### config.mk
export PLATFORM = asap7
export DESIGN_NAME = pd_freq_sweep_ctrl
export DESIGN_NICKNAME = d
export VERILOG_FILES = /design/src/rtl/pd_freq_sweep_ctrl.sv
export SDC_FILE = /design/constraint.sdc
export NUM_CORES = 1
export LEC_CHECK = 0
export ABC_AREA = 1
export ABC_CLOCK_PERIOD_IN_PS = 1160
export BUFFER_PORTS_ARGS = -buffer_cell BUFx2_ASAP7_75t_R
export CORE_UTILIZATION = 55
export CORNER = TC
export DETAILED_ROUTE_END_ITERATION = 16
export GPL_TIMING_DRIVEN = 0
export PLACE_DENSITY = 0.87
export SYNTH_ARGS = -nofsm -noshare
export SYNTH_HDL_FRONTEND = slang
export SYNTH_SLANG_ARGS = --single-unit
### constraint.sdc
# times in ps, capacitances in fF
create_clock -name clk_in -period 1160 [get_ports clk_in]
set_input_delay 232 -clock clk_in [delete_from_list [all_inputs] [get_ports clk_in]]
set_output_delay 232 -clock clk_in [all_outputs]
set_load 0.5 [all_outputs]
### src/rtl/pd_freq_sweep_ctrl.sv
// rtl/pd_freq_sweep_ctrl.sv - PhaseDetector LO sweep sequencer: steps pinc, scores |I|+|Q|, parks on best step.
// Optional per-step trace outputs are built when PD_SWEEP_TRACE_EN is defined.
module pd_freq_sweep_ctrl #(
  parameter int AVG_LOG2   = 4,
  parameter int RST_CYCLES = 8
) (
  input  logic        clk_in,
  input  logic        rst_n_in,
  input  logic        start_in,
  input  logic        abort_in,
  input  logic [31:0] f_start_in,
  input  logic [31:0] f_step_in,
  input  logic [15:0] n_steps_in,
  input  logic [23:0] settle_in,
  input  logic [31:0] I_in,
  input  logic [31:0] Q_in,
  output logic [31:0] pinc_out,
  output logic        pd_on_out,
  output logic        pd_rst_out,
  output logic        busy_out,
  output logic        done_out,
  output logic        locked_out,
  output logic [31:0] best_pinc_out,
  output logic [32:0] best_mag_out
`ifdef PD_SWEEP_TRACE_EN
  ,
  output logic        trace_valid_out,
  output logic [15:0] trace_idx_out,
  output logic [32:0] trace_mag_out
`endif
);

  localparam int          ACC_W    = 33 + AVG_LOG2;
  localparam logic [23:0] RST_LAST = 24'(RST_CYCLES - 1);
  localparam logic [23:0] ACC_LAST = 24'((1 << AVG_LOG2) - 1);

  typedef enum logic [2:0] {
    S_IDLE, S_RESET, S_SETTLE, S_ACCUM, S_COMPARE, S_FINAL, S_HOLD
  } state_t;

  state_t             state_q, state_d;
  logic [23:0]        cnt_q, cnt_d;
  logic [15:0]        idx_q, idx_d;
  logic [15:0]        last_idx_q, last_idx_d;
  logic [31:0]        f_step_q, f_step_d;
  logic [23:0]        settle_q, settle_d;
  logic [ACC_W-1:0]   acc_q, acc_d;
  logic [31:0]        pinc_q, pinc_d;
  logic [31:0]        best_pinc_q, best_pinc_d;
  logic [32:0]        best_mag_q, best_mag_d;
  logic               pd_on_q, pd_on_d;
  logic               pd_rst_q, pd_rst_d;
  logic               busy_q, busy_d;
  logic               done_q, done_d;
  logic               locked_q, locked_d;
`ifdef PD_SWEEP_TRACE_EN
  logic               trace_valid_q, trace_valid_d;
  logic [15:0]        trace_idx_q, trace_idx_d;
  logic [32:0]        trace_mag_q, trace_mag_d;
`endif

  // Magnitudes are formed in 33 bits so |-2^31| = 2^31 cannot overflow.
  logic [32:0] abs_i, abs_q, sample_mag, avg;
  assign abs_i      = I_in[31] ? (33'd0 - {1'b1, I_in}) : {1'b0, I_in};
  assign abs_q      = Q_in[31] ? (33'd0 - {1'b1, Q_in}) : {1'b0, Q_in};
  assign sample_mag = abs_i + abs_q;
  assign avg        = acc_q[AVG_LOG2 +: 33];

  always_comb begin
    state_d     = state_q;
    cnt_d       = cnt_q;
    idx_d       = idx_q;
    last_idx_d  = last_idx_q;
    f_step_d    = f_step_q;
    settle_d    = settle_q;
    acc_d       = acc_q;
    pinc_d      = pinc_q;
    best_pinc_d = best_pinc_q;
    best_mag_d  = best_mag_q;
    done_d      = 1'b0;
`ifdef PD_SWEEP_TRACE_EN
    trace_valid_d = 1'b0;
    trace_idx_d   = trace_idx_q;
    trace_mag_d   = trace_mag_q;
`endif
    case (state_q)
      S_IDLE, S_HOLD: begin
        if (start_in && !abort_in) begin
          state_d     = S_RESET;
          cnt_d       = 24'd0;
          idx_d       = 16'd0;
          last_idx_d  = (n_steps_in == 16'd0) ? 16'd0 : n_steps_in - 16'd1;
          f_step_d    = f_step_in;
          settle_d    = settle_in;
          acc_d       = '0;
          pinc_d      = f_start_in;
          best_pinc_d = f_start_in;
          best_mag_d  = 33'd0;
        end
      end
      S_RESET: begin
        cnt_d = cnt_q + 24'd1;
        if (cnt_q == RST_LAST) begin
          state_d = (settle_q == 24'd0) ? S_ACCUM : S_SETTLE;
          cnt_d   = 24'd0;
        end
      end
      S_SETTLE: begin
        cnt_d = cnt_q + 24'd1;
        if (cnt_q == settle_q - 24'd1) begin
          state_d = S_ACCUM;
          cnt_d   = 24'd0;
        end
      end
      S_ACCUM: begin
        acc_d = acc_q + ACC_W'(sample_mag);
        cnt_d = cnt_q + 24'd1;
        if (cnt_q == ACC_LAST) begin
          state_d = S_COMPARE;
          cnt_d   = 24'd0;
        end
      end
      S_COMPARE: begin
        // Strict compare so a tie keeps the earlier step.
        if (avg > best_mag_q) begin
          best_mag_d  = avg;
          best_pinc_d = pinc_q;
        end
        acc_d = '0;
`ifdef PD_SWEEP_TRACE_EN
        trace_valid_d = 1'b1;
        trace_idx_d   = idx_q;
        trace_mag_d   = avg;
`endif
        if (idx_q == last_idx_q) begin
          state_d = S_FINAL;
          pinc_d  = best_pinc_d;
        end else begin
          idx_d   = idx_q + 16'd1;
          pinc_d  = pinc_q + f_step_q;
          state_d = (settle_q == 24'd0) ? S_ACCUM : S_SETTLE;
        end
      end
      S_FINAL: begin
        cnt_d = cnt_q + 24'd1;
        if (cnt_q == settle_q) begin
          state_d = S_HOLD;
          done_d  = 1'b1;
        end
      end
      default: state_d = S_IDLE;
    endcase

    if (abort_in && state_q != S_IDLE) begin
      state_d     = S_IDLE;
      pinc_d      = pinc_q;
      best_pinc_d = best_pinc_q;
      best_mag_d  = best_mag_q;
      done_d      = 1'b0;
`ifdef PD_SWEEP_TRACE_EN
      trace_valid_d = 1'b0;
      trace_idx_d   = trace_idx_q;
      trace_mag_d   = trace_mag_q;
`endif
    end

    pd_rst_d = (state_d == S_RESET);
    pd_on_d  = (state_d != S_IDLE);
    busy_d   = (state_d != S_IDLE) && (state_d != S_HOLD);
    locked_d = (state_d == S_HOLD);
  end

  always_ff @(posedge clk_in) begin
    if (!rst_n_in) begin
      state_q     <= S_IDLE;
      cnt_q       <= 24'd0;
      idx_q       <= 16'd0;
      last_idx_q  <= 16'd0;
      f_step_q    <= 32'd0;
      settle_q    <= 24'd0;
      acc_q       <= '0;
      pinc_q      <= 32'd0;
      best_pinc_q <= 32'd0;
      best_mag_q  <= 33'd0;
      pd_on_q     <= 1'b0;
      pd_rst_q    <= 1'b0;
      busy_q      <= 1'b0;
      done_q      <= 1'b0;
      locked_q    <= 1'b0;
`ifdef PD_SWEEP_TRACE_EN
      trace_valid_q <= 1'b0;
      trace_idx_q   <= 16'd0;
      trace_mag_q   <= 33'd0;
`endif
    end else begin
      state_q     <= state_d;
      cnt_q       <= cnt_d;
      idx_q       <= idx_d;
      last_idx_q  <= last_idx_d;
      f_step_q    <= f_step_d;
      settle_q    <= settle_d;
      acc_q       <= acc_d;
      pinc_q      <= pinc_d;
      best_pinc_q <= best_pinc_d;
      best_mag_q  <= best_mag_d;
      pd_on_q     <= pd_on_d;
      pd_rst_q    <= pd_rst_d;
      busy_q      <= busy_d;
      done_q      <= done_d;
      locked_q    <= locked_d;
`ifdef PD_SWEEP_TRACE_EN
      trace_valid_q <= trace_valid_d;
      trace_idx_q   <= trace_idx_d;
      trace_mag_q   <= trace_mag_d;
`endif
    end
  end

  assign pinc_out      = pinc_q;
  assign pd_on_out     = pd_on_q;
  assign pd_rst_out    = pd_rst_q;
  assign busy_out      = busy_q;
  assign done_out      = done_q;
  assign locked_out    = locked_q;
  assign best_pinc_out = best_pinc_q;
  assign best_mag_out  = best_mag_q;
`ifdef PD_SWEEP_TRACE_EN
  assign trace_valid_out = trace_valid_q;
  assign trace_idx_out   = trace_idx_q;
  assign trace_mag_out   = trace_mag_q;
`endif

endmodule

### asap7_excerpts/config.mk
# Some lines of asap7/config.mk
# The design's config.mk overrides what is set with ?=.
export DONT_USE_CELLS          = *x1p*_ASAP7* *xp*_ASAP7*
export DONT_USE_CELLS          += SDF* ICG*
export IO_PLACER_H             ?= M4
export IO_PLACER_V             ?= M5
export PLACE_DENSITY ?= 0.60
export MIN_ROUTING_LAYER       ?= M2
export MIN_CLK_ROUTING_LAYER   ?= M4
export MAX_ROUTING_LAYER       ?= M7
### asap7_excerpts/tech.lef
# Some lines of asap7/lef/asap7_tech_1x_201209.lef
LAYER M2
  TYPE ROUTING ;
  DIRECTION HORIZONTAL ;
  WIDTH 0.018 ;
  PITCH 0.045 0.036 ;
END M2
LAYER M3
  TYPE ROUTING ;
  DIRECTION VERTICAL ;
  PITCH 0.036 ;
  WIDTH 0.018 ;
END M3
LAYER M4
  TYPE ROUTING ;
  DIRECTION HORIZONTAL ;
  PITCH 0.048 ;
  WIDTH 0.024 ;
END M4
LAYER M5
  TYPE ROUTING ;
  DIRECTION VERTICAL ;
  PITCH 0.048 ;
  WIDTH 0.024 ;
END M5
LAYER M6
  TYPE ROUTING ;
  DIRECTION HORIZONTAL ;
  PITCH 0.064 ;
  WIDTH 0.032 ;
END M6
LAYER M7
  TYPE ROUTING ;
  DIRECTION VERTICAL ;
  PITCH 0.064 ;
  WIDTH 0.032 ;
  TYPE ROUTING ;
  DIRECTION VERTICAL ;
END M7
# Some lines of asap7/lef/asap7sc7p5t_28_R_1x_220121a.lef
SITE asap7sc7p5t
  CLASS CORE ;
  SIZE 0.054 BY 0.270 ;
END asap7sc7p5t
### asap7_excerpts/setRC.tcl
# Some lines of asap7/setRC.tcl
# kohm/um and fF/um, for estimates until the routed wires are extracted.
set_layer_rc -layer M2 -resistance 4.62311E-02 -capacitance 1.84542E-01
set_layer_rc -layer M3 -resistance 3.63251E-02 -capacitance 1.53955E-01
set_layer_rc -layer M4 -resistance 2.03083E-02 -capacitance 1.89434E-01
set_layer_rc -layer M5 -resistance 1.93005E-02 -capacitance 1.71593E-01
set_layer_rc -layer M6 -resistance 1.18619E-02 -capacitance 1.76146E-01
set_layer_rc -layer M7 -resistance 1.25311E-02 -capacitance 1.47030E-01
set_wire_rc -signal -resistance 3.23151E-02 -capacitance 1.73323E-01
set_wire_rc -clock -resistance 5.13971E-02 -capacitance 1.44549E-01
### asap7_excerpts/cells.lib
/* Excerpt of the cell library that the flow read, with its values unchanged. It holds, for a
   selection of cell families, the type with the most instances after synthesis (run 1). Some cells
   of the worst setup path after synthesis (run 1) are included. Delay tables are given for some
   arcs of that path, cut to the rows and columns near its slews and loads. Where several tables fit
   an arc's edges, the slowest sets its delay; tables that set no delay on this path are left out.
   Further tables are examples, with their first few index points only. All files have the units and
   conditions of the first. Other cells, attributes and tables are omitted. */
/* asap7/lib/NLDM/asap7sc7p5t_AO_RVT_TT_nldm_211120.lib.gz */
library (asap7sc7p5t_AO_RVT_TT_nldm_211120) {
  delay_model : table_lookup;
  capacitive_load_unit (1,ff);
  leakage_power_unit : "1pW";
  time_unit : "1ps";
  voltage_unit : "1V";
  input_threshold_pct_fall : 50;
  input_threshold_pct_rise : 50;
  nom_temperature : 25;
  nom_voltage : 0.7;
  output_threshold_pct_fall : 50;
  output_threshold_pct_rise : 50;
  slew_lower_threshold_pct_fall : 10;
  slew_lower_threshold_pct_rise : 10;
  slew_upper_threshold_pct_fall : 90;
  slew_upper_threshold_pct_rise : 90;
  operating_conditions (PVT_0P7V_25C) {
    process : 1;
    temperature : 25;
    voltage : 0.7;
  }
  lu_table_template (delay_template_7x7_x1) {
    variable_1 : input_net_transition;
    variable_2 : total_output_net_capacitance;
  }
  cell (AOI21x1_ASAP7_75t_R) {
    area : 0.11664;
    pin (Y) {
      direction : output;
      function : "(!A1 * !B) + (!A2 * !B)";
      timing () {
        related_pin : "A1";
        timing_sense : negative_unate;
        timing_type : combinational;
        cell_fall (delay_template_7x7_x1) {
          index_1 ("10, 20, 40, 80");
          index_2 ("2.88, 5.76");
          values ( \
            "15.8575, 24.0835", \
            "19.2206, 27.3657", \
            "25.0564, 34.2292", \
            "32.6864, 45.0458" \
          );
        }
      }
    }
    pin (A1) {
      direction : input;
      capacitance : 1.11252;
    }
    pin (A2) {
      direction : input;
      capacitance : 0.963289;
    }
    pin (B) {
      direction : input;
      capacitance : 1.13437;
    }
  }
}
/* asap7/lib/NLDM/asap7sc7p5t_INVBUF_RVT_TT_nldm_220122.lib.gz */
library (asap7sc7p5t_INVBUF_RVT_TT_nldm_211120) {
  lu_table_template (delay_template_7x7_x1) {
    variable_1 : input_net_transition;
    variable_2 : total_output_net_capacitance;
  }
  cell (INVx1_ASAP7_75t_R) {
    area : 0.04374;
    leakage_power () {
      value : 51.1588;
    }
    pin (Y) {
      direction : output;
      function : "!A";
      timing () {
        related_pin : "A";
        timing_sense : negative_unate;
        timing_type : combinational;
        cell_fall (delay_template_7x7_x1) {
          index_1 ("10, 20, 40, 80");
          index_2 ("1.44, 2.88");
          values ( \
            "10.1596, 14.8368", \
            "13.3743, 18.4017", \
            "17.8226, 24.5832", \
            "23.7179, 33.1966" \
          );
        }
      }
    }
    pin (A) {
      direction : input;
      capacitance : 0.619928;
    }
  }
}
/* asap7/lib/NLDM/asap7sc7p5t_OA_RVT_TT_nldm_211120.lib.gz */
library (asap7sc7p5t_OA_RVT_TT_nldm_211120) {
  lu_table_template (delay_template_7x7_x1) {
    variable_1 : input_net_transition;
    variable_2 : total_output_net_capacitance;
  }
  cell (OAI22x1_ASAP7_75t_R) {
    area : 0.1458;
    pin (Y) {
      direction : output;
      function : "(!A1 * !A2) + (!B1 * !B2)";
      timing () {
        related_pin : "B2";
        timing_sense : negative_unate;
        timing_type : combinational;
        when : "(A1 * A2 * !B1)";
        cell_rise (delay_template_7x7_x1) {
          index_1 ("40, 80");
          index_2 ("0.72, 1.44, 2.88");
          values ( \
            "22.0089, 25.7344, 32.175", \
            "29.055, 33.9236, 42.5029" \
          );
        }
      }
    }
    pin (A1) {
      direction : input;
      capacitance : 1.07027;
    }
    pin (A2) {
      direction : input;
      capacitance : 1.2082;
    }
    pin (B1) {
      direction : input;
      capacitance : 0.978748;
    }
    pin (B2) {
      direction : input;
      capacitance : 1.12179;
    }
  }
}
/* asap7/lib/NLDM/asap7sc7p5t_SIMPLE_RVT_TT_nldm_211120.lib.gz */
library (asap7sc7p5t_SIMPLE_RVT_TT_nldm_211120) {
  lu_table_template (delay_template_7x7_x1) {
    variable_1 : input_net_transition;
    variable_2 : total_output_net_capacitance;
  }
  power_lut_template (power_template_7x7_x1) {
    variable_1 : input_transition_time;
    variable_2 : total_output_net_capacitance;
  }
  cell (FAx1_ASAP7_75t_R) {
    area : 0.20412;
    pin (CON) {
      direction : output;
      function : "(!A * !B) + (!A * !CI) + (!B * !CI)";
      timing () {
        related_pin : "B";
        timing_sense : negative_unate;
        timing_type : combinational;
        when : "(!A * CI)";
        cell_rise (delay_template_7x7_x1) {
          index_1 ("20, 40");
          index_2 ("0.72, 1.44, 2.88");
          values ( \
            "25.1712, 31.0582, 42.4856", \
            "31.3969, 37.3889, 48.8179" \
          );
        }
      }
    }
    pin (SN) {
      direction : output;
      function : "(A * B * !CI) + (A * !B * CI) + (!A * B * CI) + (!A * !B * !CI)";
    }
    pin (A) {
      direction : input;
      capacitance : 1.82696;
    }
    pin (B) {
      direction : input;
      capacitance : 1.99671;
    }
    pin (CI) {
      direction : input;
      capacitance : 1.49446;
    }
  }
  cell (NAND2x1_ASAP7_75t_R) {
    area : 0.08748;
    leakage_power () {
      value : 91.2355;
    }
    pin (Y) {
      direction : output;
      function : "(!A) + (!B)";
      internal_power () {
        related_pin : "B";
        rise_power (power_template_7x7_x1) {
          index_1 ("5, 10, 20");
          index_2 ("0.72, 1.44");
          values ( \
            "0.193895, 0.201608", \
            "0.186267, 0.19231", \
            "0.178721, 0.183319" \
          );
        }
      }
    }
    pin (A) {
      direction : input;
      capacitance : 0.990183;
    }
    pin (B) {
      direction : input;
      capacitance : 0.990331;
    }
  }
  cell (NOR2x1_ASAP7_75t_R) {
    area : 0.08748;
    leakage_power () {
      value : 82.0628;
    }
    pin (Y) {
      direction : output;
      function : "(!A * !B)";
      internal_power () {
        related_pin : "B";
        rise_power (power_template_7x7_x1) {
          index_1 ("5, 10, 20");
          index_2 ("0.72, 1.44, 2.88");
          values ( \
            "0.228081, 0.232551, 0.235763", \
            "0.22085, 0.227728, 0.229636", \
            "0.215885, 0.21955, 0.223622" \
          );
        }
      }
    }
    pin (A) {
      direction : input;
      capacitance : 1.00136;
    }
    pin (B) {
      direction : input;
      capacitance : 1.01718;
    }
  }
}
Word level (Yosys, flattened, before mapping)
Index checks and enable logic that the tools add are counted.
Cells by class
  muxes and demuxes: 31
  reductions and logical operators: 20
  divide/modulo/power cells: 0
  $add $sub $neg: 9
  equal/unequal tests: 17
  bitwise logic cells: 3
  magnitude comparators: 1
  shifts and indexed selects: 0
  $mul: 0
Operators by type and width (number)
  33-bit two-way mux: 4
  32-bit case mux with 2 select lines: 2
  24-bit case mux with 5 select lines: 1
  37-bit case mux with 3 select lines: 1
  24-bit two-way mux: 4
  32-bit two-way mux: 3
  33-bit case mux with 2 select lines: 1
  1-bit by 33-bit subtractor with 33-bit output, first input constant: 2
  24-bit equality test: 2
  16-bit two-way mux: 3
  37-bit by 33-bit adder with 37-bit output: 1
  37-bit two-way mux: 1
  33-bit adder: 1
  33-bit > comparator: 1
  32-bit adder: 1
  16-bit case mux with 2 select lines: 1
  24-bit by 1-bit adder with 24-bit output, second input constant: 1
  24-bit by 3-bit equality test with 1-bit output, second input constant: 1
  24-bit by 4-bit equality test with 1-bit output, second input constant: 1
  24-bit zero test: 1
  24-bit by 1-bit subtractor with 24-bit output, second input constant: 1
  3-bit two-way mux: 7
  3-bit case mux with 6 select lines: 1
  16-bit by 1-bit adder with 16-bit output, second input constant: 1
  21 further kinds: 38
Storage, ports and cells
  memories kept: 0
  output and inout bits: 102
  register bits: 254
  memory bits (writable): 0
  word-level logic and storage cells: 96
  memory bits (read-only): 0
  latch bits: 0
  input bits: 172

Logic depth before layout (Yosys ltp)
Gate-level depths: netlist (run 1).
  depth after elaboration: 7
  depth in mapped cells: 27
  gate-level depth less buffers: 26

Worst setup path after synthesis (run 1)
Ideal clock, no wire load.
  path kind: input to register
  start: input port Q_in[31]
  end: register acc_q[36]
  arrival: 772.9 ps
  setup time: 20.4 ps
  buffers on the path: 2
  stages on the path: 23
  setup slack: 366.7 ps
  data required time: 1139.6 ps
  path through: BUFx3 > BUFx2 > OAI22x1 > FAx1 > INVx1 > FAx1 > FAx1 > FAx1 > INVx1 > AOI21x1 > AOI21x1 > NAND2x1 > AOI21x1 > NAND2x1 > AOI21x1 > NAND2x1 > AOI21x1 > NOR2x2 > NOR2x1 > OAI21x1 > AOI21x1 > AND2x2 > NOR2x2
On the way
  word-level cells in the longest chain between the ends: 5
RTL lines
  from (decl): line 16  | input logic [31:0] Q_in,
  1-bit by 33-bit subtractor with 33-bit output: line 65  | assign abs_q = Q_in[31] ? (33'd0 - {1'b1, Q_in}) : {1'b0, Q_in};
  33-bit two-way mux *: line 65
  33-bit adder *: line 66  | assign sample_mag = abs_i + abs_q;
  37-bit by 33-bit adder with 37-bit output *: line 116  | acc_d = acc_q + ACC_W'(sample_mag);
  37-bit case mux with 3 select lines *: line 86  | case (state_q)
  to (signal assigned): line 181  | acc_q <= '0;
  to (signal assigned): line 202  | acc_q <= acc_d;
  to (decl): line 47  | logic [ACC_W-1:0] acc_q, acc_d;
Every way passes the cells marked *; elsewhere a longest branch is shown, timed or not.
A chain may end at the register's enable or synchronous reset.

Worst setup path after layout (run 1)
Same ends and word-level chain as after synthesis.

The excerpt's cells in the synthesized netlist (run 1)
Instances and area
  INVx1: number 462, area of all instances 20.208 sq um
  NOR2x1: number 375, area of all instances 32.805 sq um
  NAND2x1: number 351, area of all instances 30.705 sq um
  AOI21x1: number 292, area of all instances 34.059 sq um
  OAI22x1: number 8, area of all instances 1.166 sq um
  FAx1: number 5, area of all instances 1.021 sq um
  other types (35): number 1806, area of all instances 251.315 sq um
  all cells: number 3299, area of all instances 371.280 sq um

Slew, load and delay along the worst setup path after synthesis (run 1)
Ideal clock, no wire load.
Launch
  path kind: input to register
  arrival at the input port: 232.0 ps
Arcs
  BUFx3: timing arc A->Y, transitions fall->fall, input transition 0.0 ps, fanout 10, output load 11.49 fF, arc delay 27.5 ps, arrival at the output 259.5 ps
  BUFx2: timing arc A->Y, transitions fall->fall, input transition 29.9 ps, fanout 10, output load 11.36 fF, arc delay 44.8 ps, arrival at the output 304.3 ps
  OAI22x1: timing arc B2->Y, transitions fall->rise, input transition 42.1 ps, fanout 2, output load 2.74 fF, arc delay 32.1 ps, arrival at the output 336.4 ps
  FAx1: timing arc CI->CON, transitions rise->fall, input transition 41.7 ps, fanout 3, output load 2.21 fF, arc delay 34.7 ps, arrival at the output 371.1 ps
  FAx1: timing arc CON->SN, transitions fall->rise, input transition 44.8 ps, fanout 1, output load 0.62 fF, arc delay 21.7 ps, arrival at the output 392.8 ps
  INVx1: timing arc A->Y, transitions rise->fall, input transition 35.2 ps, fanout 1, output load 2.00 fF, arc delay 19.2 ps, arrival at the output 412.0 ps
  FAx1: timing arc B->CON, transitions fall->rise, input transition 21.5 ps, fanout 1, output load 1.49 fF, arc delay 31.9 ps, arrival at the output 444.0 ps
  FAx1: timing arc CI->CON, transitions rise->fall, input transition 48.0 ps, fanout 2, output load 2.45 fF, arc delay 37.9 ps, arrival at the output 481.8 ps
  FAx1: timing arc CI->CON, transitions fall->rise, input transition 48.9 ps, fanout 2, output load 1.18 fF, arc delay 35.6 ps, arrival at the output 517.5 ps
  INVx1: timing arc A->Y, transitions rise->fall, input transition 48.9 ps, fanout 2, output load 1.68 fF, arc delay 20.4 ps, arrival at the output 537.9 ps
  AOI21x1: timing arc A1->Y, transitions fall->rise, input transition 22.6 ps, fanout 1, output load 0.96 fF, arc delay 14.7 ps, arrival at the output 552.6 ps
  AOI21x1: timing arc A2->Y, transitions rise->fall, input transition 22.3 ps, fanout 2, output load 1.56 fF, arc delay 14.1 ps, arrival at the output 566.7 ps
  NAND2x1: timing arc B->Y, transitions fall->rise, input transition 21.8 ps, fanout 2, output load 1.65 fF, arc delay 18.2 ps, arrival at the output 584.9 ps
  AOI21x1: timing arc A1->Y, transitions rise->fall, input transition 21.4 ps, fanout 4, output load 3.26 fF, arc delay 20.7 ps, arrival at the output 605.6 ps
  NAND2x1: timing arc A->Y, transitions fall->rise, input transition 27.2 ps, fanout 1, output load 0.96 fF, arc delay 18.9 ps, arrival at the output 624.5 ps
  AOI21x1: timing arc A2->Y, transitions rise->fall, input transition 19.5 ps, fanout 1, output load 0.95 fF, arc delay 11.6 ps, arrival at the output 636.1 ps
  NAND2x1: timing arc A->Y, transitions fall->rise, input transition 15.1 ps, fanout 2, output load 1.95 fF, arc delay 19.1 ps, arrival at the output 655.2 ps
  AOI21x1: timing arc A2->Y, transitions rise->fall, input transition 24.8 ps, fanout 2, output load 3.00 fF, arc delay 19.0 ps, arrival at the output 674.2 ps
  NOR2x2: timing arc B->Y, transitions fall->rise, input transition 27.5 ps, fanout 3, output load 2.49 fF, arc delay 16.6 ps, arrival at the output 690.8 ps
  NOR2x1: timing arc A->Y, transitions rise->fall, input transition 20.2 ps, fanout 2, output load 1.97 fF, arc delay 18.3 ps, arrival at the output 709.1 ps
  OAI21x1: timing arc A2->Y, transitions fall->rise, input transition 20.6 ps, fanout 1, output load 0.96 fF, arc delay 15.3 ps, arrival at the output 724.4 ps
  AOI21x1: timing arc A2->Y, transitions rise->fall, input transition 19.4 ps, fanout 2, output load 1.48 fF, arc delay 13.4 ps, arrival at the output 737.7 ps
  AND2x2: timing arc B->Y, transitions fall->fall, input transition 20.8 ps, fanout 1, output load 1.93 fF, arc delay 25.7 ps, arrival at the output 763.4 ps
  NOR2x2: timing arc A->Y, transitions fall->rise, input transition 11.6 ps, fanout 1, output load 0.56 fF, arc delay 9.5 ps, arrival at the output 772.9 ps
At the end point
  arrival: 772.9 ps
  data required time: 1139.6 ps
  setup slack: 366.7 ps

==> impl_metrics.env, run 1 <==
export IMPL_status="finished, final reports clean"
export IMPL_cp_data_arrival_time_ps=860
export IMPL_drive_gt1_share_pct=29.2
export IMPL_reg2reg_to="cnt_q[7]$_SDFFE_PN0P_"
export IMPL_maxCapViolations=0
export IMPL_cts_sinks=254
export IMPL_fin_nets=3761
export IMPL_min_path_cells=1
export IMPL_io_pins=274
export IMPL_first_global_vias=26364
export IMPL_drc=0
export IMPL_die_x_um=28.0
export IMPL_ant_nets=0
export IMPL_synthDistinctLibCells=41
export IMPL_gr_usage_m3_pct=28.1
export IMPL_dp_cells=3805
export IMPL_place_congestion=0.627
export IMPL_syn_area_per_cell_um2=0.113
export IMPL_multiInputGateArea_um2=268
export IMPL_ys_seq_area_share_pct=19.9
export IMPL_dr_total_vias=28853
export IMPL_cts_buffer_depth=3
export IMPL_path_max_fanout=10
export IMPL_die_h_um=28.0
export IMPL_min_from="best_mag_out[27]$_SDFFE_PN0P_"
export IMPL_fillers=3403
export IMPL_slew_headroom_pct=68.9
export IMPL_port_buffers=268
export IMPL_area_growth_pct=8.65
export IMPL_hold_violations=0
export IMPL_final_setup_skew_ps=9.00
export IMPL_wire_per_inst_um=2.28
export IMPL_grt_pass1_wl_mm=13.4
export IMPL_dieArea_um2=783
export IMPL_finalMaxSlewViolations=0
export IMPL_start_kind="input port"
export IMPL_grt_overflow=0
export IMPL_drt_pass1_iter_count=4
export IMPL_ys_seq_elements=254
export IMPL_grt_max_degree=25
export IMPL_drt_iter0_drc=493
export IMPL_setup_tns_ps=0
export IMPL_gr_usage_m2_pct=29.1
export IMPL_routed_wl_mm=8.73
export IMPL_post_drt_via_cell_ratio=7.53
export IMPL_yosysWarnings=1
export IMPL_numCtsBuffers=15
export IMPL_final_seq_area_um2=74.1
export IMPL_tightest_slew_ps=99.6
export IMPL_cts_tree="built"
export IMPL_rsz0062_at_grt="false"
export IMPL_cts_max_level=1
export IMPL_clk_latency_ps=87
export IMPL_synth_nets=3476
export IMPL_ctsHoldBuffers=0
export IMPL_start_util_pct=55.8
export IMPL_setup_viol=0
export IMPL_peakVddDrop_mv=1.80
export IMPL_track_usage_pct=13.0
export IMPL_clock_tree_root_cell="BUFx8"
export IMPL_r2r_start="settle_q[0]$_SDFFE_PN0P_"
export IMPL_p_per_area_nw_per_um2=2210
export IMPL_antennaDiodeCount=0
export IMPL_fin_cells=3831
export IMPL_cts_resized=0
export IMPL_syn_area_um2=371
export IMPL_hold_path_end="best_mag_out[27]$_SDFFE_PN0P_"
export IMPL_r2r_setup_slack_ps=553
export IMPL_cts_setup_buffers=0
export IMPL_end_kind="flip-flop"
export IMPL_grt_busiest_layer="M2"
export IMPL_fmaxAchievable_ghz=1.26
export IMPL_row_count=95
export IMPL_detailed_place_hpwl_mm=7.36
export IMPL_worstSetupPathType="in -> reg"
export IMPL_period_share_pct=68.2
export IMPL_clk_pin_slew_ps=18
export IMPL_p_leak_nw=344
export IMPL_hold_class="reg -> reg"
export IMPL_reg2reg_depth=17
export IMPL_core_area_um2=665
export IMPL_syn_inst=3299
export IMPL_m4_usage_pct=3.07
export IMPL_min_period_ps=791
export IMPL_required_ps=1229
==> Yosys cell counts, drive strengths merged <==
cell | number | area (um2)
INV | 473 | 20.9
NOR2 | 397 | 36.0
NAND2 | 376 | 34.4
AOI21 | 292 | 34.1
DFFHQN | 254 | 74.1
AO21 | 236 | 20.6
OAI21 | 216 | 25.2
XOR2 | 163 | 26.1
OA21 | 134 | 13.7
AND2 | 131 | 11.6
BUF | 110 | 8.40
AND3 | 106 | 9.27
XNOR2 | 73 | 11.7
OA211 | 70 | 8.16
NAND3 | 63 | 10.1
OR3 | 42 | 3.67
AOI211 | 35 | 6.12
AND4 | 19 | 1.94
NOR3 | 18 | 2.89
AO22 | 17 | 2.23
AND5 | 12 | 1.40
OR4 | 9 | 0.919
AOI221 | 8 | 1.63
OAI22 | 8 | 1.17
MAJ | 7 | 0.919
OR2 | 7 | 0.612
AO221 | 5 | 0.729
AOI22 | 5 | 0.729
FA | 5 | 1.02
AO32 | 4 | 0.467
OR5 | 3 | 0.350
AO31 | 1 | 0.233
==> routing by layer <==
metal / part of all wire (%) / routed length [um]
M2: 35 / 3060
M3: 51 / 4420
M4: 11 / 973
M5: 3.0 / 266
M6: 0.092 / 8
M7: 0 / 0
==> how the worst max path moves through the flow <==
stage | slack [ps] | from | depth (start not counted) | to
after floorplan | 367 | Q_in[31] | 23 | acc_q[36]$_SDFFE_PN0P_
after global placement | 282 | Q_in[31] | 24 | acc_q[36]$_SDFFE_PN0P_
after detailed placement | 277 | Q_in[31] | 24 | acc_q[36]$_SDFFE_PN0P_
after CTS | 368 | Q_in[31] | 24 | acc_q[36]$_SDFFE_PN0P_
after global routing | 340 | Q_in[31] | 24 | acc_q[36]$_SDFFE_PN0P_
final | 369 | Q_in[31] | 24 | acc_q[36]$_SDFFE_PN0P_
==> flip-flops by register name (all words and copies together) (netlist names) <==
signal	cells
acc_q	37
best_mag_out	33
best_pinc_out	32
busy_out	1
cnt_q	24
done_out	1
f_step_q	32
idx_q	16
last_idx_q	16
locked_out	1
pd_on_out	1
pd_rst_out	1
pinc_out	32
settle_q	24
state_q	3
==> area by class of cell <==
type                            count  area share, %
Tap cell                          238           1.72
Clock buffer                       20           1.26
Buffer                            110           2.08
Multi-Input combinational cell   2462           66.4
Timing Repair Buffer              268           4.84
Inverter                          473           5.18
Clock inverter                      6          0.137
Sequential cell                   254           18.4
==> critical path, stage by stage <==
cell and delay, ps:
BUFx2 17, BUFx3 32, BUFx2 50, OAI22x1 39, FAx1 69, INVx1 24
FAx1 36, FAx1 40, FAx1 38, INVx1 22, AOI21x1 15, AOI21x1 15
NAND2x1 19, AOI21x1 22, NAND2x1 21, AOI21x1 13, NAND2x1 20, AOI21x1 20
NOR2x2 20, NOR2x1 21, OAI21x1 16, AOI21x1 16, AND2x2 29, NOR2x2 10
==> stage by stage <==
stage	area (um2)	utilization, %	hold slack (ps)	worst slack (ps)	power, mW
floorplan	371	-	56.3	367	0.650
global placement	398	59.8	58.1	282	0.704
detailed placement	398	59.8	58.6	277	0.708
CTS	403	60.7	59.4	368	0.890
global route	403	60.7	61.8	340	0.916
finish	403	60.7	58.8	369	0.892
==> layout by cell type, fill, tap and decap left out, types with 70 or more instances in the layout <==
cell type,synthesis,layout
NAND2x1,351,351
INVx1,462,462
AOI21x1,292,292
XOR2x2,163,163
OA211x2,70,70
BUFx2,98,367
AO21x1,236,236
NOR2x1,375,375
XNOR2x2,73,73
OA21x2,134,134
OAI21x1,216,216
AND2x2,129,129
AND3x1,106,106
DFFHQNx1,254,254
==> kinds of logic after synthesis <==
family / share of synthesized area [%]
AO/OA/AOI/OAI: 31.0
XOR/XNOR: 10.2
adder cells (fa/ha/maj): 0.522
buffers and inverters: 7.89
flip-flops: 19.9
AND/OR/NAND/NOR: 30.5
==> power by group <==
group | switching (mW) | total (mW) | internal, mW
registers | 0.0163 | 0.294 | 0.277
logic | 0.246 | 0.408 | 0.162
clock network | 0.0965 | 0.191 | 0.0940
Note: power is estimated with default switching activity, not from simulation.
==> run 2: changes to the inputs <==
--- a/config.mk
+++ b/config.mk
@@ -6,13 +6,13 @@
 export NUM_CORES = 1
 export LEC_CHECK = 0
 export ABC_AREA = 1
-export ABC_CLOCK_PERIOD_IN_PS = 1160
+export ABC_CLOCK_PERIOD_IN_PS = 700
 export BUFFER_PORTS_ARGS = -buffer_cell BUFx2_ASAP7_75t_R
 export CORE_UTILIZATION = 55
 export CORNER = TC
 export DETAILED_ROUTE_END_ITERATION = 16
 export GPL_TIMING_DRIVEN = 0
-export PLACE_DENSITY = 0.87
+export PLACE_DENSITY = 0.89
 export SYNTH_ARGS = -nofsm -noshare
 export SYNTH_HDL_FRONTEND = slang
 export SYNTH_SLANG_ARGS = --single-unit
==> constraint.sdc (replaced) <==
# times in ps, capacitances in fF
create_clock -name clk_in -period 700 [get_ports clk_in]
set_input_delay 140 -clock clk_in [delete_from_list [all_inputs] [get_ports clk_in]]
set_output_delay 140 -clock clk_in [all_outputs]
set_load 0.5 [all_outputs]
==> impl_metrics.env, run 2 (same netlist as run 1, synthesis figures left out) <==
export IMPL_status="finished, final reports clean"
export IMPL_clk_latency_ps=85
export IMPL_drc=0
export IMPL_reg2reg_to="cnt_q[9]$_SDFFE_PN0P_"
export IMPL_clock_tree_root_cell="BUFx8"
export IMPL_port_buffers=268
export IMPL_r2r_setup_slack_ps=95
export IMPL_fmaxAchievable_ghz=1.48
export IMPL_cts_sinks=254
export IMPL_finalMaxSlewViolations=0
export IMPL_row_count=95
export IMPL_final_setup_skew_ps=7.87
export IMPL_fin_cells=3834
export IMPL_cp_data_arrival_time_ps=743
export IMPL_maxCapViolations=0
export IMPL_final_common_cell="INVx1"
export IMPL_core_area_um2=665
export IMPL_fin_ws_ps=24.7
export IMPL_antennaDiodeCount=0
export IMPL_wire_per_inst_um=2.30
export IMPL_area_growth_pct=9.03
export IMPL_start_kind="input port"
export IMPL_cts_tree="built"
export IMPL_cts_buffer_depth=3
export IMPL_cts_max_level=1
export IMPL_regMostFlops="acc_q"
export IMPL_worstSetupPathType="in -> reg"
export IMPL_dr_total_vias=28843
export IMPL_hold_violations=0
export IMPL_dieArea_um2=783
export IMPL_drt_iter0_drc=492
export IMPL_drive_gt1_share_pct=29.2
export IMPL_clk_pin_slew_ps=17
export IMPL_routed_wl_mm=8.80
export IMPL_detailed_place_hpwl_mm=7.42
export IMPL_p_per_area_nw_per_um2=3750
export IMPL_pre_cts_slack_ps=-76.7
export IMPL_grt_max_degree=25
export IMPL_rsz0062_at_grt="false"
export IMPL_setup_viol=0
export IMPL_numCtsBuffers=15
export IMPL_p_leak_nw=347
export IMPL_required_ps=768
export IMPL_hold_path_end="best_mag_out[3]$_SDFFE_PN0P_"
export IMPL_peakVddDrop_mv=3.03
export IMPL_grt_overflow=0
export IMPL_die_x_um=28.0
export IMPL_grt_pass1_wl_mm=13.6
export IMPL_path_max_fanout=7
export IMPL_min_path_cells=1
export IMPL_layout_common_cells="462 x INVx1, 375 x NOR2x1, 367 x BUFx2"
export IMPL_slew_headroom_pct=68.1
export IMPL_place_congestion=0.633
export IMPL_drt_pass1_iter_count=6
export IMPL_fin_nets=3766
export IMPL_track_usage_pct=13.2
export IMPL_period_share_pct=96.5
export IMPL_ant_nets=0
export IMPL_min_from="best_mag_out[3]$_SDFFE_PN0P_"
export IMPL_io_pins=274
export IMPL_start_util_pct=55.8
export IMPL_post_drt_via_cell_ratio=7.52
export IMPL_r2r_start="settle_q[0]$_SDFFE_PN0P_"
export IMPL_fillers=3355
export IMPL_min_period_ps=675
export IMPL_ctsHoldBuffers=0
export IMPL_reg2reg_depth=17
export IMPL_die_h_um=28.0
export IMPL_largest_reg_flops=37
export IMPL_first_global_vias=26777
export IMPL_hold_class="reg -> reg"
export IMPL_tightest_slew_ps=102
export IMPL_dp_cells=3805
export IMPL_end_kind="flip-flop"
-- run 2: changes by cell type in the layout (fill, tap and decap cells not counted) --
| cell | delta |
|---|---|
| BUFx24 | +3 |
| BUFx3 | +5 |
| INVx3 | -4 |
| INVx6 | -1 |
| INVx8 | -1 |
| BUFx10 | +1 |
-- run 2: worst max-delay path by stage --
| stage | from | end | slack, ps | cells after the start |
|---|---|---|---|---|
| floorplan | I_in[0] | acc_q[33]$_SDFFE_PN0P_ | 4 | 24 |
| global route | Q_in[31] | acc_q[36]$_SDFFE_PN0P_ | 2 | 24 |
| global placement | Q_in[31] | acc_q[36]$_SDFFE_PN0P_ | -70 | 24 |
| CTS | Q_in[31] | acc_q[36]$_SDFFE_PN0P_ | 15 | 24 |
| finish | Q_in[1] | acc_q[36]$_SDFFE_PN0P_ | 25 | 24 |
| detailed placement | Q_in[31] | acc_q[36]$_SDFFE_PN0P_ | -77 | 24 |
-- run 2: area by class of cell --
class / count / area [um2] / share of cell area (%)
inverter: 473 / 20.9 / 5.16
tap: 238 / 6.94 / 1.71
sequential: 254 / 74.1 / 18.3
multi-input combinational: 2462 / 268 / 66.2
timing repair buffer: 273 / 20.0 / 4.93
buffer: 110 / 8.44 / 2.09
clock buffer: 24 / 6.56 / 1.62
-- run 2: stage by stage --
stage                     total power [mW]  utilization, %  hold WS [ps]  cell area [um2]  TNS (ps)
final                                 1.52            60.9          59.5              405         0
after global routing                  1.56            60.9          61.6              405         0
after CTS                             1.51            60.8          59.2              404         0
after detailed placement              1.17            59.8          57.8              398      -936
after global placement                1.17            59.8          58.0              398      -809
after floorplan                       1.08               -          56.3              371         0
-- run 2: per-layer routing --
metal	vias up	GRT usage (%)	wire, um
M7	-	0	0
M6	0	0	2
M5	4	2.26	230
M4	198	3.23	1110
M3	1865	28.5	4470
M2	15349	29.5	2990
M1	11427	-	-
-- run 2: power by group --
group | switching (mW) | leakage, nW | internal [mW] | total, mW
clock network | 0.153 | 10.2 | 0.199 | 0.351
registers | 0.0268 | 56.5 | 0.460 | 0.487
logic | 0.409 | 280 | 0.269 | 0.679
-- run 2: timing repair --
action	in CTS	in global routing
endpoints found under the setup margin	0	3
endpoints found under the hold margin	0	0
setup buffers	0	5
gates resized for setup	0	1
-- run 2: critical path, cell delays in order --
cell and delay [ps]:
BUFx2 24, NOR2x2 26, NAND2x2 28, NOR2x1 17, NAND2x1 23, NAND2x1 13
XOR2x2 42, XOR2x2 45, NAND2x2 25, OAI21x1 35, AOI21x1 39, NAND2x1 16
AOI21x1 29, NOR2x2 34, NAND2x2 26, INVx1 15, AOI21x1 19, AOI21x1 24
NOR2x2 20, NOR2x1 21, OAI21x1 17, AOI21x1 17, AND2x2 29, NOR2x2 10
==> run 3: changes to the inputs <==
--- a/config.mk
+++ b/config.mk
@@ -8,6 +8,7 @@
 export ABC_AREA = 1
 export ABC_CLOCK_PERIOD_IN_PS = 700
 export BUFFER_PORTS_ARGS = -buffer_cell BUFx2_ASAP7_75t_R
+export CORE_ASPECT_RATIO = 0.9
 export CORE_UTILIZATION = 55
 export CORNER = TC
 export DETAILED_ROUTE_END_ITERATION = 16
==> impl_metrics.env, run 3 (same netlist as run 1, synthesis figures left out) <==
export IMPL_status="finished, final reports clean"
export IMPL_cts_sinks=254
export IMPL_largest_reg_flops=37
export IMPL_finalMaxSlewViolations=0
export IMPL_antennaDiodeCount=0
export IMPL_grt_overflow=0
export IMPL_min_from="best_mag_out[27]$_SDFFE_PN0P_"
export IMPL_area_growth_pct=8.78
export IMPL_clk_pin_slew_ps=17
export IMPL_dr_total_vias=29022
export IMPL_fmaxAchievable_ghz=1.48
export IMPL_path_max_fanout=10
export IMPL_wire_per_inst_um=2.30
export IMPL_track_usage_pct=13.2
export IMPL_place_congestion=0.617
export IMPL_routed_wl_mm=8.81
export IMPL_r2r_start="settle_q[0]$_SDFFE_PN0P_"
export IMPL_min_period_ps=676
export IMPL_hold_class="reg -> reg"
export IMPL_core_area_um2=664
export IMPL_setup_tns_ps=0
export IMPL_layout_common_cells="462 x INVx1, 375 x NOR2x1, 368 x BUFx2"
export IMPL_first_global_vias=26423
export IMPL_row_count=90
export IMPL_regMostFlops="acc_q"
export IMPL_grt_max_degree=25
export IMPL_worst_path_buf_inv=4
export IMPL_clock_tree_root_cell="BUFx8"
export IMPL_crit_family="compound AO/OA/AOI/OAI gates"
export IMPL_final_common_cell="INVx1"
export IMPL_final_setup_skew_ps=7.66
export IMPL_maxCapViolations=0
export IMPL_ctsHoldBuffers=0
export IMPL_start_util_pct=55.9
export IMPL_p_per_area_nw_per_um2=3680
export IMPL_period_share_pct=96.6
export IMPL_dp_cells=3793
export IMPL_start_kind="input port"
export IMPL_cpMaxStageDelayCell="XOR2x2"
export IMPL_grt_pass1_wl_mm=13.5
export IMPL_fin_cells=3822
export IMPL_reg2reg_depth=17
export IMPL_dieArea_um2=783
export IMPL_die_x_um=29.4
export IMPL_rsz0062_at_grt="false"
export IMPL_fillers=3326
export IMPL_hold_path_end="best_mag_out[27]$_SDFFE_PN0P_"
export IMPL_slew_headroom_pct=65.2
export IMPL_tightest_slew_ps=111
export IMPL_peakVddDrop_mv=4.53
export IMPL_drt_iter0_drc=437
export IMPL_setup_viol=0
export IMPL_hold_violations=0
export IMPL_drt_pass1_iter_count=4
export IMPL_hold_slack_ps=58.0
export IMPL_post_drt_via_cell_ratio=7.59
export IMPL_path_common_cell="AOI21x1"
export IMPL_fin_nets=3765
export IMPL_cts_buffer_depth=3
export IMPL_min_path_cells=1
export IMPL_detailed_place_hpwl_mm=7.41
export IMPL_drc=0
export IMPL_reg2reg_to="cnt_q[1]$_SDFFE_PN0P_"
export IMPL_drive_gt1_share_pct=29.2
export IMPL_ant_nets=0
export IMPL_cts_tree="built"
export IMPL_die_h_um=26.6
export IMPL_p_leak_nw=345
export IMPL_numCtsBuffers=15
export IMPL_required_ps=768
export IMPL_worstSetupPathType="in -> reg"
export IMPL_clk_latency_ps=85
export IMPL_end_kind="flip-flop"
export IMPL_r2r_setup_slack_ps=89
export IMPL_io_pins=274
export IMPL_port_buffers=268
export IMPL_cp_data_arrival_time_ps=744
export IMPL_cts_max_level=1
export IMPL_cpPeakStageDelay_ps=49
export IMPL_path_cells="BUFx2 > INVx1 > BUFx3 > AOI21x1 > OAI21x1 > NAND2x2 > XOR2x2 > NOR2x2 > AOI21x1 > OAI21x1 > AOI21x1 > NAND2x1 > AOI21x1 > NOR2x2 > NAND2x2 > INVx1 > AOI21x1 > AOI21x1 > NOR2x2 > NOR2x1 > OAI21x1 > AOI21x1 > AND2x2 > NOR2x2"
## run 3: cell count changes in the layout (fill, tap and decap cells not counted), sizes merged
cell and delta:
INV +2, BUF -3, CKINVDC +1
## run 3: worst max-delay path by stage
stage / start / end / slack (ps) / cells after the start
2_1_floorplan: I_in[0] / acc_q[33]$_SDFFE_PN0P_ / 4 / 24
3_3_place_gp: Q_in[31] / acc_q[36]$_SDFFE_PN0P_ / -72 / 24
3_5_place_dp: Q_in[31] / acc_q[36]$_SDFFE_PN0P_ / -78 / 24
4_1_cts: Q_in[31] / acc_q[36]$_SDFFE_PN0P_ / 13 / 24
5_1_grt: I_in[31] / acc_q[36]$_SDFFE_PN0P_ / 1 / 24
6_report: Q_in[31] / acc_q[36]$_SDFFE_PN0P_ / 24 / 24
## run 3: layer usage
layer / track usage [%] / share of wire (%) / wire (um)
M7: 0 / 0 / 0
M5: 1.73 / 2.0 / 177
M2: 30.0 / 35 / 3120
M3: 28.8 / 50 / 4440
M4: 3.17 / 12 / 1070
M6: 0 / 0 / 0
## run 3: power breakdown
group          switching (mW)  internal (mW)  total (mW)
clock                   0.154          0.168       0.323
combinational           0.409          0.268       0.677
sequential             0.0270          0.460       0.487
total                   0.590          0.897        1.49
## run 3: what timing repair did
item / CTS / global route
setup endpoints to repair: 0 / 4
endpoints found under the hold margin: 0 / 0
resized for setup: 0 / 2
setup buffers: 0 / 4
## run 3: metrics by stage
step | worst slack, ps | instance area, um2 | utilization [%] | total power [mW]
2_1_floorplan | 4.43 | 371 | - | 1.08
3_3_place_gp | -71.9 | 397 | 59.9 | 1.17
3_5_place_dp | -77.5 | 397 | 59.9 | 1.17
4_1_cts | 13.2 | 403 | 60.8 | 1.48
5_1_grt | 1.16 | 404 | 60.8 | 1.53
6_report | 24.1 | 404 | 60.8 | 1.49
## run 3: area by class of cell
class / count / area, um2 / area share, %
Sequential cell: 254 / 74.1 / 18.3
Clock inverter: 3 / 0.496 / 0.123
Tap cell: 226 / 6.59 / 1.63
Timing Repair Buffer: 272 / 19.9 / 4.92
Clock buffer: 22 / 5.55 / 1.38
Buffer: 110 / 8.47 / 2.10
Inverter: 473 / 20.9 / 5.17
Multi-Input combinational cell: 2462 / 268 / 66.3
